===== src/rtl/alu_seq_n_pkg.sv =====
// Shared definitions for the sequential ALU: operation codes and the
// state encoding of the iterative multiply/divide engine.
package alu_defs;

  localparam logic [3:0] ALU_AND  = 4'b0000;
  localparam logic [3:0] ALU_OR   = 4'b0001;
  localparam logic [3:0] ALU_ADD  = 4'b0010;
  localparam logic [3:0] ALU_SLTU = 4'b0011;
  localparam logic [3:0] ALU_SUB  = 4'b0110;
  localparam logic [3:0] ALU_SLT  = 4'b0111;
  localparam logic [3:0] ALU_MULT = 4'b1000;
  localparam logic [3:0] ALU_DIV  = 4'b1001;
  localparam logic [3:0] ALU_NOR  = 4'b1100;

  typedef enum logic [1:0] {
    IDLE = 2'd0,
    ITER = 2'd1,
    FIX  = 2'd2
  } state_e;

endpackage


===== src/rtl/mul_div_iter.sv =====
// Iterative signed multiply / divide engine. Works on operand magnitudes
// for WIDTH iterations, then applies the sign correction and writes hi/lo.
// A divide by zero completes immediately with err and never goes busy.
module mul_div_iter
  import alu_defs::*;
#(
  parameter int WIDTH = 32
) (
  input  logic             clk,
  input  logic             reset,
  input  logic             start,
  input  logic             op_div,
  input  logic [WIDTH-1:0] a,
  input  logic [WIDTH-1:0] b,
  output logic [WIDTH-1:0] hi,
  output logic [WIDTH-1:0] lo,
  output logic             busy,
  output logic             done,
  output logic             err
);

  localparam int CW = $clog2(WIDTH);

  state_e           state_q, state_d;
  logic [CW-1:0]    cnt_q, cnt_d;
  logic [WIDTH-1:0] hi_q, hi_d, lo_q, lo_d;
  logic             done_q, done_d, err_q, err_d;

  // Working registers: acc is the running upper product half or the
  // partial remainder; q holds multiplier bits or quotient bits.
  logic [WIDTH-1:0] acc_q, acc_d, q_q, q_d, m_q, m_d;
  logic             div_q, div_d, neg_a_q, neg_a_d, neg_b_q, neg_b_d;

  logic [WIDTH-1:0] mag_a, mag_b;
  logic [WIDTH:0]   add_sum, shifted, sub_diff;

  // Next-state, iteration datapath and completion logic.
  always_comb begin
    // NOTE: every signal written here gets a default first, so no path leaves one unassigned and no latch is inferred.
    state_d = state_q;
    cnt_d   = cnt_q;
    hi_d    = hi_q;
    lo_d    = lo_q;
    done_d  = 1'b0;
    err_d   = 1'b0;
    acc_d   = acc_q;
    q_d     = q_q;
    m_d     = m_q;
    div_d   = div_q;
    neg_a_d = neg_a_q;
    neg_b_d = neg_b_q;

    mag_a    = a[WIDTH-1] ? -a : a;
    mag_b    = b[WIDTH-1] ? -b : b;
    add_sum  = {1'b0, acc_q} + {1'b0, m_q};
    shifted  = {acc_q, q_q[WIDTH-1]};
    sub_diff = shifted - {1'b0, m_q};

    case (state_q)
      IDLE: begin
        if (start) begin
          if (op_div && (b == '0)) begin
            hi_d   = a;
            lo_d   = '1;
            done_d = 1'b1;
            err_d  = 1'b1;
          end else begin
            state_d = ITER;
            cnt_d   = CW'(WIDTH - 1);
            div_d   = op_div;
            neg_a_d = a[WIDTH-1];
            neg_b_d = b[WIDTH-1];
            acc_d   = '0;
            q_d     = mag_a;
            m_d     = mag_b;
          end
        end
      end
      ITER: begin
        if (div_q) begin
          // Restoring step: keep the trial subtraction only if it did not borrow.
          if (!sub_diff[WIDTH]) begin
            acc_d = sub_diff[WIDTH-1:0];
            q_d   = {q_q[WIDTH-2:0], 1'b1};
          end else begin
            acc_d = shifted[WIDTH-1:0];
            q_d   = {q_q[WIDTH-2:0], 1'b0};
          end
        end else begin
          // Shift-add step: conditionally add, then shift {carry,acc,q} right.
          if (q_q[0]) {acc_d, q_d} = {add_sum, q_q[WIDTH-1:1]};
          else        {acc_d, q_d} = {1'b0, acc_q, q_q[WIDTH-1:1]};
        end
        cnt_d = cnt_q - 1'b1;
        if (cnt_q == '0) state_d = FIX;
      end
      FIX: begin
        state_d = IDLE;
        done_d  = 1'b1;
        if (div_q) begin
          lo_d = (neg_a_q ^ neg_b_q) ? -q_q : q_q;
          hi_d = neg_a_q ? -acc_q : acc_q;
        end else begin
          {hi_d, lo_d} = (neg_a_q ^ neg_b_q) ? -{acc_q, q_q} : {acc_q, q_q};
        end
      end
      default: state_d = IDLE;
    endcase
  end

  // Control and architectural state, cleared by synchronous reset.
  always_ff @(posedge clk) begin
    // NOTE: sequential state uses non-blocking assignments so every flop samples pre-edge values.
    if (reset) begin
      state_q <= IDLE;
      cnt_q   <= '0;
      hi_q    <= '0;
      lo_q    <= '0;
      done_q  <= 1'b0;
      err_q   <= 1'b0;
    end else begin
      state_q <= state_d;
      cnt_q   <= cnt_d;
      hi_q    <= hi_d;
      lo_q    <= lo_d;
      done_q  <= done_d;
      err_q   <= err_d;
    end
  end

  // Working registers, always loaded on accept before being read.
  always_ff @(posedge clk) begin
    // NOTE: these carry no reset; they are fully reloaded on accept, so resetting them would only add logic.
    acc_q   <= acc_d;
    q_q     <= q_d;
    m_q     <= m_d;
    div_q   <= div_d;
    neg_a_q <= neg_a_d;
    neg_b_q <= neg_b_d;
  end

  assign hi   = hi_q;
  assign lo   = lo_q;
  assign busy = (state_q != IDLE);
  assign done = done_q;
  assign err  = err_q;

endmodule


===== src/rtl/alu_seq_n.sv =====
// Registered MIPS-style ALU: single-cycle logic/arith/compare ops with
// result/zero/overflow flags, plus an optional iterative MULT/DIV engine
// writing hi/lo, all behind a start/busy/done handshake.
module alu_seq_n
  import alu_defs::*;
#(
  parameter int WIDTH     = 32,
  parameter bit MULDIV_EN = 1'b1
) (
  input  logic             clk,
  input  logic             reset,
  input  logic             start,
  input  logic [3:0]       alu_code,
  input  logic [WIDTH-1:0] a,
  input  logic [WIDTH-1:0] b,
  output logic [WIDTH-1:0] result,
  output logic             zero,
  output logic             overflow,
  output logic [WIDTH-1:0] hi,
  output logic [WIDTH-1:0] lo,
  output logic             busy,
  output logic             done,
  output logic             err
);

  logic             accept, is_muldiv, eng_start;
  logic             eng_busy, eng_done, eng_err;
  logic [WIDTH-1:0] result_q, result_d;
  logic             zero_q, zero_d, ovf_q, ovf_d, done_q, done_d, err_q, err_d;
  logic [WIDTH-1:0] sum, diff;

  assign accept    = start & ~eng_busy;
  assign is_muldiv = MULDIV_EN && ((alu_code == ALU_MULT) || (alu_code == ALU_DIV));
  assign eng_start = accept & is_muldiv;

  mul_div_iter #(.WIDTH(WIDTH)) u_mul_div (
    .clk    (clk),
    .reset  (reset),
    .start  (eng_start),
    .op_div (alu_code == ALU_DIV),
    .a      (a),
    .b      (b),
    .hi     (hi),
    .lo     (lo),
    .busy   (eng_busy),
    .done   (eng_done),
    .err    (eng_err)
  );

  // Single-cycle datapath: compute result and flags for an accepted op;
  // MULT/DIV accepts leave result/zero/overflow untouched.
  always_comb begin
    result_d = result_q;
    zero_d   = zero_q;
    ovf_d    = ovf_q;
    done_d   = 1'b0;
    err_d    = 1'b0;
    sum      = a + b;
    diff     = a - b;
    if (accept && !is_muldiv) begin
      done_d = 1'b1;
      ovf_d  = 1'b0;
      case (alu_code)
        ALU_AND:  result_d = a & b;
        ALU_OR:   result_d = a | b;
        ALU_NOR:  result_d = ~(a | b);
        ALU_ADD: begin
          result_d = sum;
          ovf_d    = (a[WIDTH-1] == b[WIDTH-1]) && (sum[WIDTH-1] != a[WIDTH-1]);
        end
        ALU_SUB: begin
          result_d = diff;
          ovf_d    = (a[WIDTH-1] != b[WIDTH-1]) && (diff[WIDTH-1] != a[WIDTH-1]);
        end
        ALU_SLT:  result_d = {{(WIDTH-1){1'b0}}, ($signed(a) < $signed(b))};
        ALU_SLTU: result_d = {{(WIDTH-1){1'b0}}, (a < b)};
        default: begin
          result_d = '0;
          err_d    = 1'b1;
        end
      endcase
      zero_d = (result_d == '0);
    end
  end

  // Result and flag registers with synchronous reset.
  always_ff @(posedge clk) begin
    if (reset) begin
      result_q <= '0;
      zero_q   <= 1'b1;
      ovf_q    <= 1'b0;
      done_q   <= 1'b0;
      err_q    <= 1'b0;
    end else begin
      result_q <= result_d;
      zero_q   <= zero_d;
      ovf_q    <= ovf_d;
      done_q   <= done_d;
      err_q    <= err_d;
    end
  end

  assign result   = result_q;
  assign zero     = zero_q;
  assign overflow = ovf_q;
  assign busy     = eng_busy;
  assign done     = done_q | eng_done;
  assign err      = err_q | eng_err;

endmodule


===== config.mk =====
export PLATFORM = ihp-sg13g2
export DESIGN_NAME = alu_seq_n
export DESIGN_NICKNAME = d
export VERILOG_FILES = /design/src/rtl/alu_seq_n_pkg.sv /design/src/rtl/mul_div_iter.sv /design/src/rtl/alu_seq_n.sv
export SDC_FILE = /design/constraint.sdc
export NUM_CORES = 1
export LEC_CHECK = 0
export BUFFER_PORTS_ARGS = -buffer_cell sg13g2_buf_2
export CAP_MARGIN = 40
export CORE_ASPECT_RATIO = 0.75
export CORE_MARGIN = 17
export CORE_UTILIZATION = 40
export CTS_CLUSTER_DIAMETER = 30
export CTS_CLUSTER_SIZE = 7
export DETAILED_ROUTE_END_ITERATION = 6
export SYNTH_ARGS = -nofsm -noshare
export SYNTH_HDL_FRONTEND = slang
export SYNTH_HIERARCHICAL = 1
export SYNTH_SLANG_ARGS = --single-unit

===== constraint.sdc =====
create_clock -name clk -period 4.3 [get_ports clk]
set_input_delay 1.29 -clock clk [delete_from_list [all_inputs] [get_ports clk]]
set_output_delay 1.29 -clock clk [all_outputs]
set_load 0.1 [all_outputs]

# Yosys cells after proc, flatten, opt, wreduce, memory -nomap -nowiden
# Index checks and enable logic that the tools add are counted.
# op_classes
reduce_logical	21
n_eq_ne	18
n_addsub	10
magnitude_cmp	2
mux	40
bitwise_logic	12
# ops
cell	n
32-bit two-way mux	19
32-bit case mux with 2 select lines	4
32-bit case mux with 7 select lines	1
32-bit negation	4
32-bit zero test	2
32-bit < comparator	2
64-bit two-way mux	1
64-bit negation	1
32-bit by 32-bit adder with 33-bit output	1
33-bit by 32-bit subtractor with 33-bit output	1
32-bit adder	1
32-bit AND	1
32-bit NOT	1
32-bit OR	1
32-bit subtractor	1
31-bit two-way mux	1
4-bit equality test, second input constant	3
3-bit AND reduction	4
5-bit two-way mux	2
5-bit case mux with 2 select lines	1
4-bit by 2-bit equality test with 1-bit output, second input constant	2
4-bit by 3-bit equality test with 1-bit output, second input constant	2
7-bit OR reduction	1
2-bit two-way mux	3
23 further kinds	43
# word_totals
register_bits	208
in_bits	71
out_inout_bits	101

# Depth between registers and ports, before layout
# Gate-level depths: netlist (run 1).
# depth
word_depth	6
depth_mapped	21
mapped_depth_nobuf	14

# Cells and area by module
# Netlist (run 1), hierarchy kept.
# modules_own_cells
module	seq_area_each_um2	cells_each	n_inst	area_per_inst_um2
mul_div_iter	8426.1	2064	1	26953.2
alu_seq_n	1763.6	1113	1	11924.7

# Least setup slack after synthesis (run 1)
# Ideal clock, no wire load.
# synth_path
path_type	input -> register
startpoint	in b[1]
endpoint	reg u_mul_div.hi_q[12], in the netlist u_mul_div/hi[12]
required_time_ns	4.172
stages	18
arrival_ns	3.457
n_path_buf	6
setup_slack_ns	0.714
path_cell_list	buf_4 > or4_1 > buf_2 > nor4_2 > nand2b_1 > nor4_2 > nand4_1 > nor4_1 > nand3b_1 > buf_2 > or4_1 > buf_1 > nor3_1 > buf_4 > buf_4 > mux2_1 > o21ai_1 > a21oi_1
# synth_via
elab_chain_cells	4
# synth_rtl
item	line	source
from (decl)	alu_seq_n.sv:15	input logic [WIDTH-1:0] b,
32-bit zero test	mul_div_iter.sv:62	if (op_div && (b == '0)) begin
1-bit logical AND	mul_div_iter.sv:62	
2-bit by 1-bit != test with 1-bit output (no source line)	--	
3-bit AND reduction (no source line)	--	
to (signal assigned)	mul_div_iter.sv:124	hi_q <= hi_d;
to (decl)	mul_div_iter.sv:26	logic [WIDTH-1:0] hi_q, hi_d, lo_q, lo_d;
# No other way between the ends.
# A chain may end at the register's enable or synchronous reset.

# Worst setup path in the final report (run 1)
# layout_path
startpoint	in b[3]
endpoint	reg u_mul_div.m_q[23]
# layout_via
elab_chain_cells	4
word_cells_on_any_way	6
classes_between	1 x add/sub; 1 x mux; 1 x bitwise; 3 x reduce/logical
# layout_rtl
item	line	source
parallel branches: the longest is 4 deep, another holds 32-bit negation	--	
to (signal assigned)	mul_div_iter.sv:136	m_q <= m_d;
to (decl)	mul_div_iter.sv:31	logic [WIDTH-1:0] acc_q, acc_d, q_q, q_d, m_q, m_d;
# Several ways; the timed one is not identified.

==> results.sh, run 1 <==
export IMPL_status="complete, but fails checks"
export IMPL_violations="fanout limit"
export IMPL_drive_gt1_share_pct=8.70
export IMPL_drv_fanout=1
export IMPL_synth_most_common_cell="o21ai_1"
export IMPL_setup_viol=0
export IMPL_path_cells="buf_2 > or4_1 > nor4_2 > nand2b_1 > nor4_2 > nand4_1 > nor4_1 > nand3b_1 > or4_1 > a21oi_1 > nor2_1 > nand2_1 > buf_1 > buf_8 > buf_1 > buf_1 > a21oi_1"
export IMPL_slew_headroom_pct=79.0
export IMPL_routedLengthmetal2_um=49500
export IMPL_grt_max_degree=17
export IMPL_antenna_found_initial=0
export IMPL_peakVddDrop_mv=8.12
export IMPL_setup_tns_ns=0
export IMPL_via_count=23000
export IMPL_fin_nets=3629
export IMPL_synth_compound_area_share_pct=21.0
export IMPL_hp_class="reg2reg"
export IMPL_die_h_um=304
export IMPL_clock_latency_ns=0.33
export IMPL_slowest_stage="nor4_1"
export IMPL_grt_ovfl_total=0
export IMPL_cp_common_cell="buf_1"
export IMPL_crit_family="simple AND/OR/NAND/NOR gates"
export IMPL_post_route_period_util_pct=92.4
export IMPL_cts_resized=0
export IMPL_hold_buffers=0
export IMPL_core_um2=95100
export IMPL_track_usage_pct=11.3
export IMPL_h_tree_depth=4
export IMPL_wl_metal4_um=5470
export IMPL_cp_end_kind="register"
export IMPL_syn_area_um2=38900
export IMPL_grt_pass1_vias=22700
export IMPL_required_ns=4.49
export IMPL_critical_path_max_stage_delay_ns=0.33
export IMPL_initial_core_util_pct=40.9
export IMPL_die_area_um2=120000
export IMPL_cts_sinks=208
export IMPL_maxSlewViolCount=0
export IMPL_synth_top_area_share_pct=26.2
export IMPL_yosys_most_used_dff="dfrbpq_1"
export IMPL_powerDensity_nw_per_um2=279
export IMPL_cts_buffer_depth=3
export IMPL_clkTransAtPathRegs_ns=0.02
export IMPL_grt_first_pass_wirelength_um=159000
export IMPL_synth_comb_area_leader="simple AND/OR/NAND/NOR gates"
export IMPL_synthCells=3177
export IMPL_cts_setup_buffers=0
export IMPL_critical_path_class="in2reg"
export IMPL_area_delta_synth_final_pct=15.6
export IMPL_skew_ns=0.0241
export IMPL_crit_fanout=8
export IMPL_fp_row_count=70
export IMPL_cap_violations=0
export IMPL_postSynthAreaPerCell_um2=12.2
export IMPL_power_w=0.0125
export IMPL_io_buffers=171
export IMPL_hold_violations=0
export IMPL_clockRootBuffer="buf_16"
export IMPL_leakage_nw=3350
export IMPL_post_route_min_period_ns=3.97
export IMPL_synth_simple_area_share_pct=30.2
export IMPL_worst_endpoint_arrival_ns=4.16
export IMPL_synth_xor_area_share_pct=10.3
export IMPL_drtIter0Drc=1652
export IMPL_die_w_um=394
export IMPL_drc=0
export IMPL_cts_tree="done"
export IMPL_synth_common_cells="358 x o21ai_1, 356 x nor2_1, 327 x nand2_1"
export IMPL_avgRoutedWirePerCell_um=29.6
export IMPL_worstSetupStartpointType="input pin"
export IMPL_yosys_area_top_type="dfrbpq_1"
export IMPL_synthTopCellsByArea="dfrbpq_1 26%, o21ai_1 8.4%, xnor2_1 7.5%"
export IMPL_wl_metal3_um=51000
export IMPL_antenna_left=0
export IMPL_routed_wl_um=106000
export IMPL_yosysSeqAreaShare_pct=26.2
export IMPL_cts_buffers=74
export IMPL_yosysUniqueCellTypes=40
export IMPL_dp_final_hpwl_um=86600
export IMPL_vias_per_cell=6.38
export IMPL_io_pins=172
export IMPL_ys_warn_count=4
export IMPL_gp_congestion=0.540
export IMPL_critical_path_buf_inv_count=5
export IMPL_worstMarginPinSlew_ns=0.526
export IMPL_rsz0062_at_grt="false"
export IMPL_fmax_ghz=0.252
export IMPL_dr_pass1_iters=5
export IMPL_ys_ff_latch=208
export IMPL_synthMuxAreaShare_pct=1.87
export IMPL_n_antenna_cell=0
export IMPL_nWellTaps=0
-- metal layers --
metal	share of wire [%]	vias up	GRT usage, %
Metal5	0.46	-	0.145
Metal4	5.1	35	0.118
Metal3	48	808	20.0
Metal2	46	10600	25.3
Metal1	-	11600	-
-- through the flow --
step	cell area, um2	cells	util, %	hold slack (ns)	setup WS, ns
final	44900	3598	47.2	0.282	0.328
after global routing	44900	3598	47.2	0.308	0.186
after floorplan	40400	3383	-	0.262	0.714
after detailed placement	40900	3482	43.0	0.278	0.0715
after global placement	40900	3481	43.0	0.273	0.142
after CTS	44900	3598	47.2	0.284	0.428
-- state kept, by name, summed over array words and instances, names as in the netlist --
name               count
result                32
u_mul_div/acc_q       32
u_mul_div/hi          32
u_mul_div/lo          32
u_mul_div/m_q         32
u_mul_div/q_q         32
u_mul_div/cnt_q        5
u_mul_div/state_q      2
done_q                 1
err_q                  1
overflow               1
u_mul_div/div_q        1
u_mul_div/done         1
u_mul_div/err          1
u_mul_div/neg_a_q      1
u_mul_div/neg_b_q      1
zero                   1
-- worst paths after layout --
path                                    start                          endpoint  slack, ns  cells past startpoint
setup / recovery                         b[3]       u_mul_div/m_q[23]$_DFFE_PP_       0.33                     17
hold / removal    u_mul_div/q_q[17]$_DFFE_PP_       u_mul_div/q_q[17]$_DFFE_PP_       0.28                      2
setup reg to reg   u_mul_div/m_q[6]$_DFFE_PP_  u_mul_div/acc_q[7]$_SDFFCE_PN0P_       0.67                     17
hold reg to reg   u_mul_div/q_q[17]$_DFFE_PP_       u_mul_div/q_q[17]$_DFFE_PP_       0.28                      2
-- worst min-delay path, stage by stage, from the launching register on --
cell and delay (ns):
dfrbpq_1 0.17, nand2_1 0.04, o21ai_1 0.04
-- power breakdown --
part	switching, W	internal, W
Combinational	0.00301	0.00189
Sequential	0.000475	0.00328
Clock	0.00101	0.00286
-- placed cells by master, fill, tap and decap left out, types with 65 or more instances in the layout --
cell type / n
nand2b_1: 90
nand3_1: 84
nor3_1: 110
a21oi_1: 220
inv_1: 114
xor2_1: 76
buf_2: 184
xnor2_1: 201
a22oi_1: 77
dfrbpq_1: 208
buf_16: 82
tiehi: 208
buf_1: 304
nand2_1: 327
nor2b_1: 65
a221oi_1: 97
nor2_1: 356
o21ai_1: 358
-- cells by family (layout without fill, tap and decap cells) --
| logic type | after synthesis | in the layout |
|---|---|---|
| AOI/OAI and AO/OA | 804 | 804 |
| and+or+nand+nor | 1348 | 1348 |
| buffers and inverters | 498 | 713 |
| muxes | 40 | 40 |
| xor gates and xnor gates | 277 | 277 |
| other | 2 | 208 |
| DFF | 208 | 208 |
-- layout make-up --
| type | instances | area (um2) |
|---|---|---|
| multi-input combinational | 2469 | 24600 |
| timing repair buffer | 493 | 3980 |
| inverter | 104 | 579 |
| fill | 5902 | 50200 |
| tie | 208 | 1510 |
| clock buffer | 86 | 3810 |
| sequential | 208 | 10200 |
| clock inverter | 30 | 212 |
No activity file was read; power rests on OpenSTA's default activity.
==> run 2, diff against run 1 <==
==> constraint.sdc (replaced) <==
create_clock -name clk -period 4.3 [get_ports clk]
set_input_delay 0.645 -clock clk [delete_from_list [all_inputs] [get_ports clk]]
set_output_delay 0.645 -clock clk [all_outputs]
set_load 0.1 [all_outputs]
==> run 2 against run 1 <==
  * Power rose by 5.6%
  * Worst hold slack lost 0.00094 ns
  * Register-to-register slack improved by 0.02 ns
  * Sequential power hardly changed
  * Die area is the same
  * The flow still finishes with violations (fanout limit)
  * Core utilization increased by 0.67 points
  * First-iteration DRC count grew 14%
  * Combinational power about the same
  * Via count rose by 1.7%
  * Sequential share of layout area decreased by 0.32 points
  * Routed wire length up 2.3%
==> results.sh, run 2 (synthesis results as in run 1) <==
export IMPL_status="complete, but fails checks"
export IMPL_violations="fanout limit"
export IMPL_cp_common_cell="o21ai_1"
export IMPL_die_w_um=394
export IMPL_final_common_cell="o21ai_1"
export IMPL_cts_resized=0
export IMPL_nWellTaps=0
export IMPL_place_area_um2=40800
export IMPL_antenna_left=0
export IMPL_leakage_nw=3340
export IMPL_wl_metal4_um=6300
export IMPL_slew_headroom_pct=78.6
export IMPL_cts_buffers=83
export IMPL_cp_end_kind="register"
export IMPL_critical_path_buf_inv_count=2
export IMPL_dp_slack_ns=0.585
export IMPL_n_antenna_cell=0
export IMPL_dp_final_hpwl_um=87700
export IMPL_clock_latency_ns=0.33
export IMPL_grt_first_pass_wirelength_um=162000
export IMPL_hold_buffers=0
export IMPL_cts_sinks=208
export IMPL_die_h_um=304
export IMPL_fillers=5808
export IMPL_drive_gt1_share_pct=8.95
export IMPL_cts_setup_buffers=0
export IMPL_routed_wl_um=109000
export IMPL_hp_class="reg2reg"
export IMPL_clockRootBuffer="buf_16"
export IMPL_final_area_um2=45600
export IMPL_skew_ns=0.0222
export IMPL_grt_ovfl_total=0
export IMPL_drtIter0Drc=1888
export IMPL_path_depth=16
export IMPL_worstHoldPathCells=2
export IMPL_cts_tree="done"
export IMPL_vias_per_cell=6.47
export IMPL_post_route_period_util_pct=84.0
export IMPL_setup_viol=0
export IMPL_dr_max_layer_used="Metal5"
export IMPL_setup_ws_ns=0.690
export IMPL_regArea_um2=10200
export IMPL_hold_violations=0
export IMPL_antenna_found_initial=0
export IMPL_drv_fanout=1
export IMPL_required_ns=4.48
export IMPL_h_tree_depth=4
export IMPL_gp_congestion=0.545
export IMPL_via_count=23400
export IMPL_drc=0
export IMPL_core_um2=95100
export IMPL_dr_pass1_iters=5
export IMPL_powerDensity_nw_per_um2=290
export IMPL_setup_tns_ns=0
export IMPL_wl_metal3_um=52000
export IMPL_critical_path_max_stage_delay_ns=0.39
export IMPL_layout_common_cells="358 x o21ai_1, 356 x nor2_1, 327 x nand2_1, 304 x buf_1, 220 x a21oi_1"
export IMPL_post_route_min_period_ns=3.61
export IMPL_slowest_stage="o21ai_1"
export IMPL_cap_violations=0
export IMPL_fp_row_count=70
export IMPL_grt_pass1_vias=22700
export IMPL_clkTransAtPathRegs_ns=0.02
export IMPL_die_area_um2=120000
export IMPL_routedLengthmetal2_um=49900
export IMPL_grt_max_degree=17
export IMPL_io_buffers=171
export IMPL_path_cells="nor2b_1 > a21o_1 > nor4_1 > nor4_1 > a221oi_1 > o21ai_1 > o21ai_1 > nand4_1 > and4_1 > a22oi_1 > or4_1 > buf_2 > buf_1 > nor2_1 > xnor2_1 > o21ai_1"
export IMPL_rsz0062_at_grt="false"
export IMPL_reg2reg_depth=16
export IMPL_area_delta_synth_final_pct=17.2
export IMPL_fin_nets=3628
export IMPL_io_pins=172
export IMPL_worst_endpoint_arrival_ns=3.79
export IMPL_worstMarginPinSlew_ns=0.537
export IMPL_cts_buffer_depth=3
export IMPL_peakVddDrop_mv=14.1
export IMPL_crit_family="compound AO/OA/AOI/OAI gates"
export IMPL_crit_fanout=8
export IMPL_avgRoutedWirePerCell_um=30.2
export IMPL_maxSlewViolCount=0
export IMPL_fmax_ghz=0.277
export IMPL_critical_path_class="reg2reg"
export IMPL_initial_core_util_pct=40.9
export IMPL_multiInputGateArea_um2=24600
export IMPL_worstSetupStartpointType="register"
export IMPL_track_usage_pct=11.5
## run 2: worst paths after layout
kind	from	end	slack, ns
worst min-delay path	u_mul_div/q_q[13]$_DFFE_PP_	u_mul_div/q_q[13]$_DFFE_PP_	0.28
worst max register to register	u_mul_div/acc_q[5]$_SDFFCE_PN0P_	u_mul_div/acc_q[11]$_SDFFCE_PN0P_	0.69
worst min register to register	u_mul_div/q_q[13]$_DFFE_PP_	u_mul_div/q_q[13]$_DFFE_PP_	0.28
worst max-delay path	u_mul_div/acc_q[5]$_SDFFCE_PN0P_	u_mul_div/acc_q[11]$_SDFFCE_PN0P_	0.69
## run 2: area by class of cell
cell class              count  area share [%]
clock buffers             106            10.1
repair buffers            483            8.40
multi-input cells        2469            54.1
clock inverters            32           0.458
inverters                 104            1.27
flip-flops and latches    208            22.4
tie cells                 208            3.31
## run 2: metal layers
metal | GRT usage, % | up-vias
Metal5 | 0.171 | -
Metal4 | 0.403 | 56
Metal3 | 20.3 | 902
Metal2 | 25.6 | 10800
Metal1 | - | 11600
## run 2: worst reg2reg max path, stage delays in order, from the launching register on
cell and delay [ns]:
dfrbpq_1 0.31, nor2b_1 0.10, a21o_1 0.14, nor4_1 0.25, nor4_1 0.14, a221oi_1 0.37, o21ai_1 0.39, o21ai_1 0.34
nand4_1 0.21, and4_1 0.16, a22oi_1 0.08, or4_1 0.22, buf_2 0.22, buf_1 0.23, nor2_1 0.09, xnor2_1 0.10
o21ai_1 0.11
## run 2: per-stage QoR
stage | power [W] | utilization (%) | cells | hold slack, ns
final | 0.0132 | 47.9 | 3610 | 0.281
after global routing | 0.0139 | 47.9 | 3610 | 0.289
after CTS | 0.0132 | 47.9 | 3610 | 0.283
after detailed placement | 0.00854 | 42.8 | 3472 | 0.279
after global placement | 0.00851 | 42.8 | 3472 | 0.276
after floorplan | 0.00756 | - | 3383 | 0.262
## run 2: report_power, final
| group | internal (W) | total [W] | switching (W) |
|---|---|---|---|
| clock | 0.00344 | 0.00458 | 0.00113 |
| combinational | 0.00188 | 0.00493 | 0.00305 |
| sequential | 0.00328 | 0.00373 | 0.000449 |
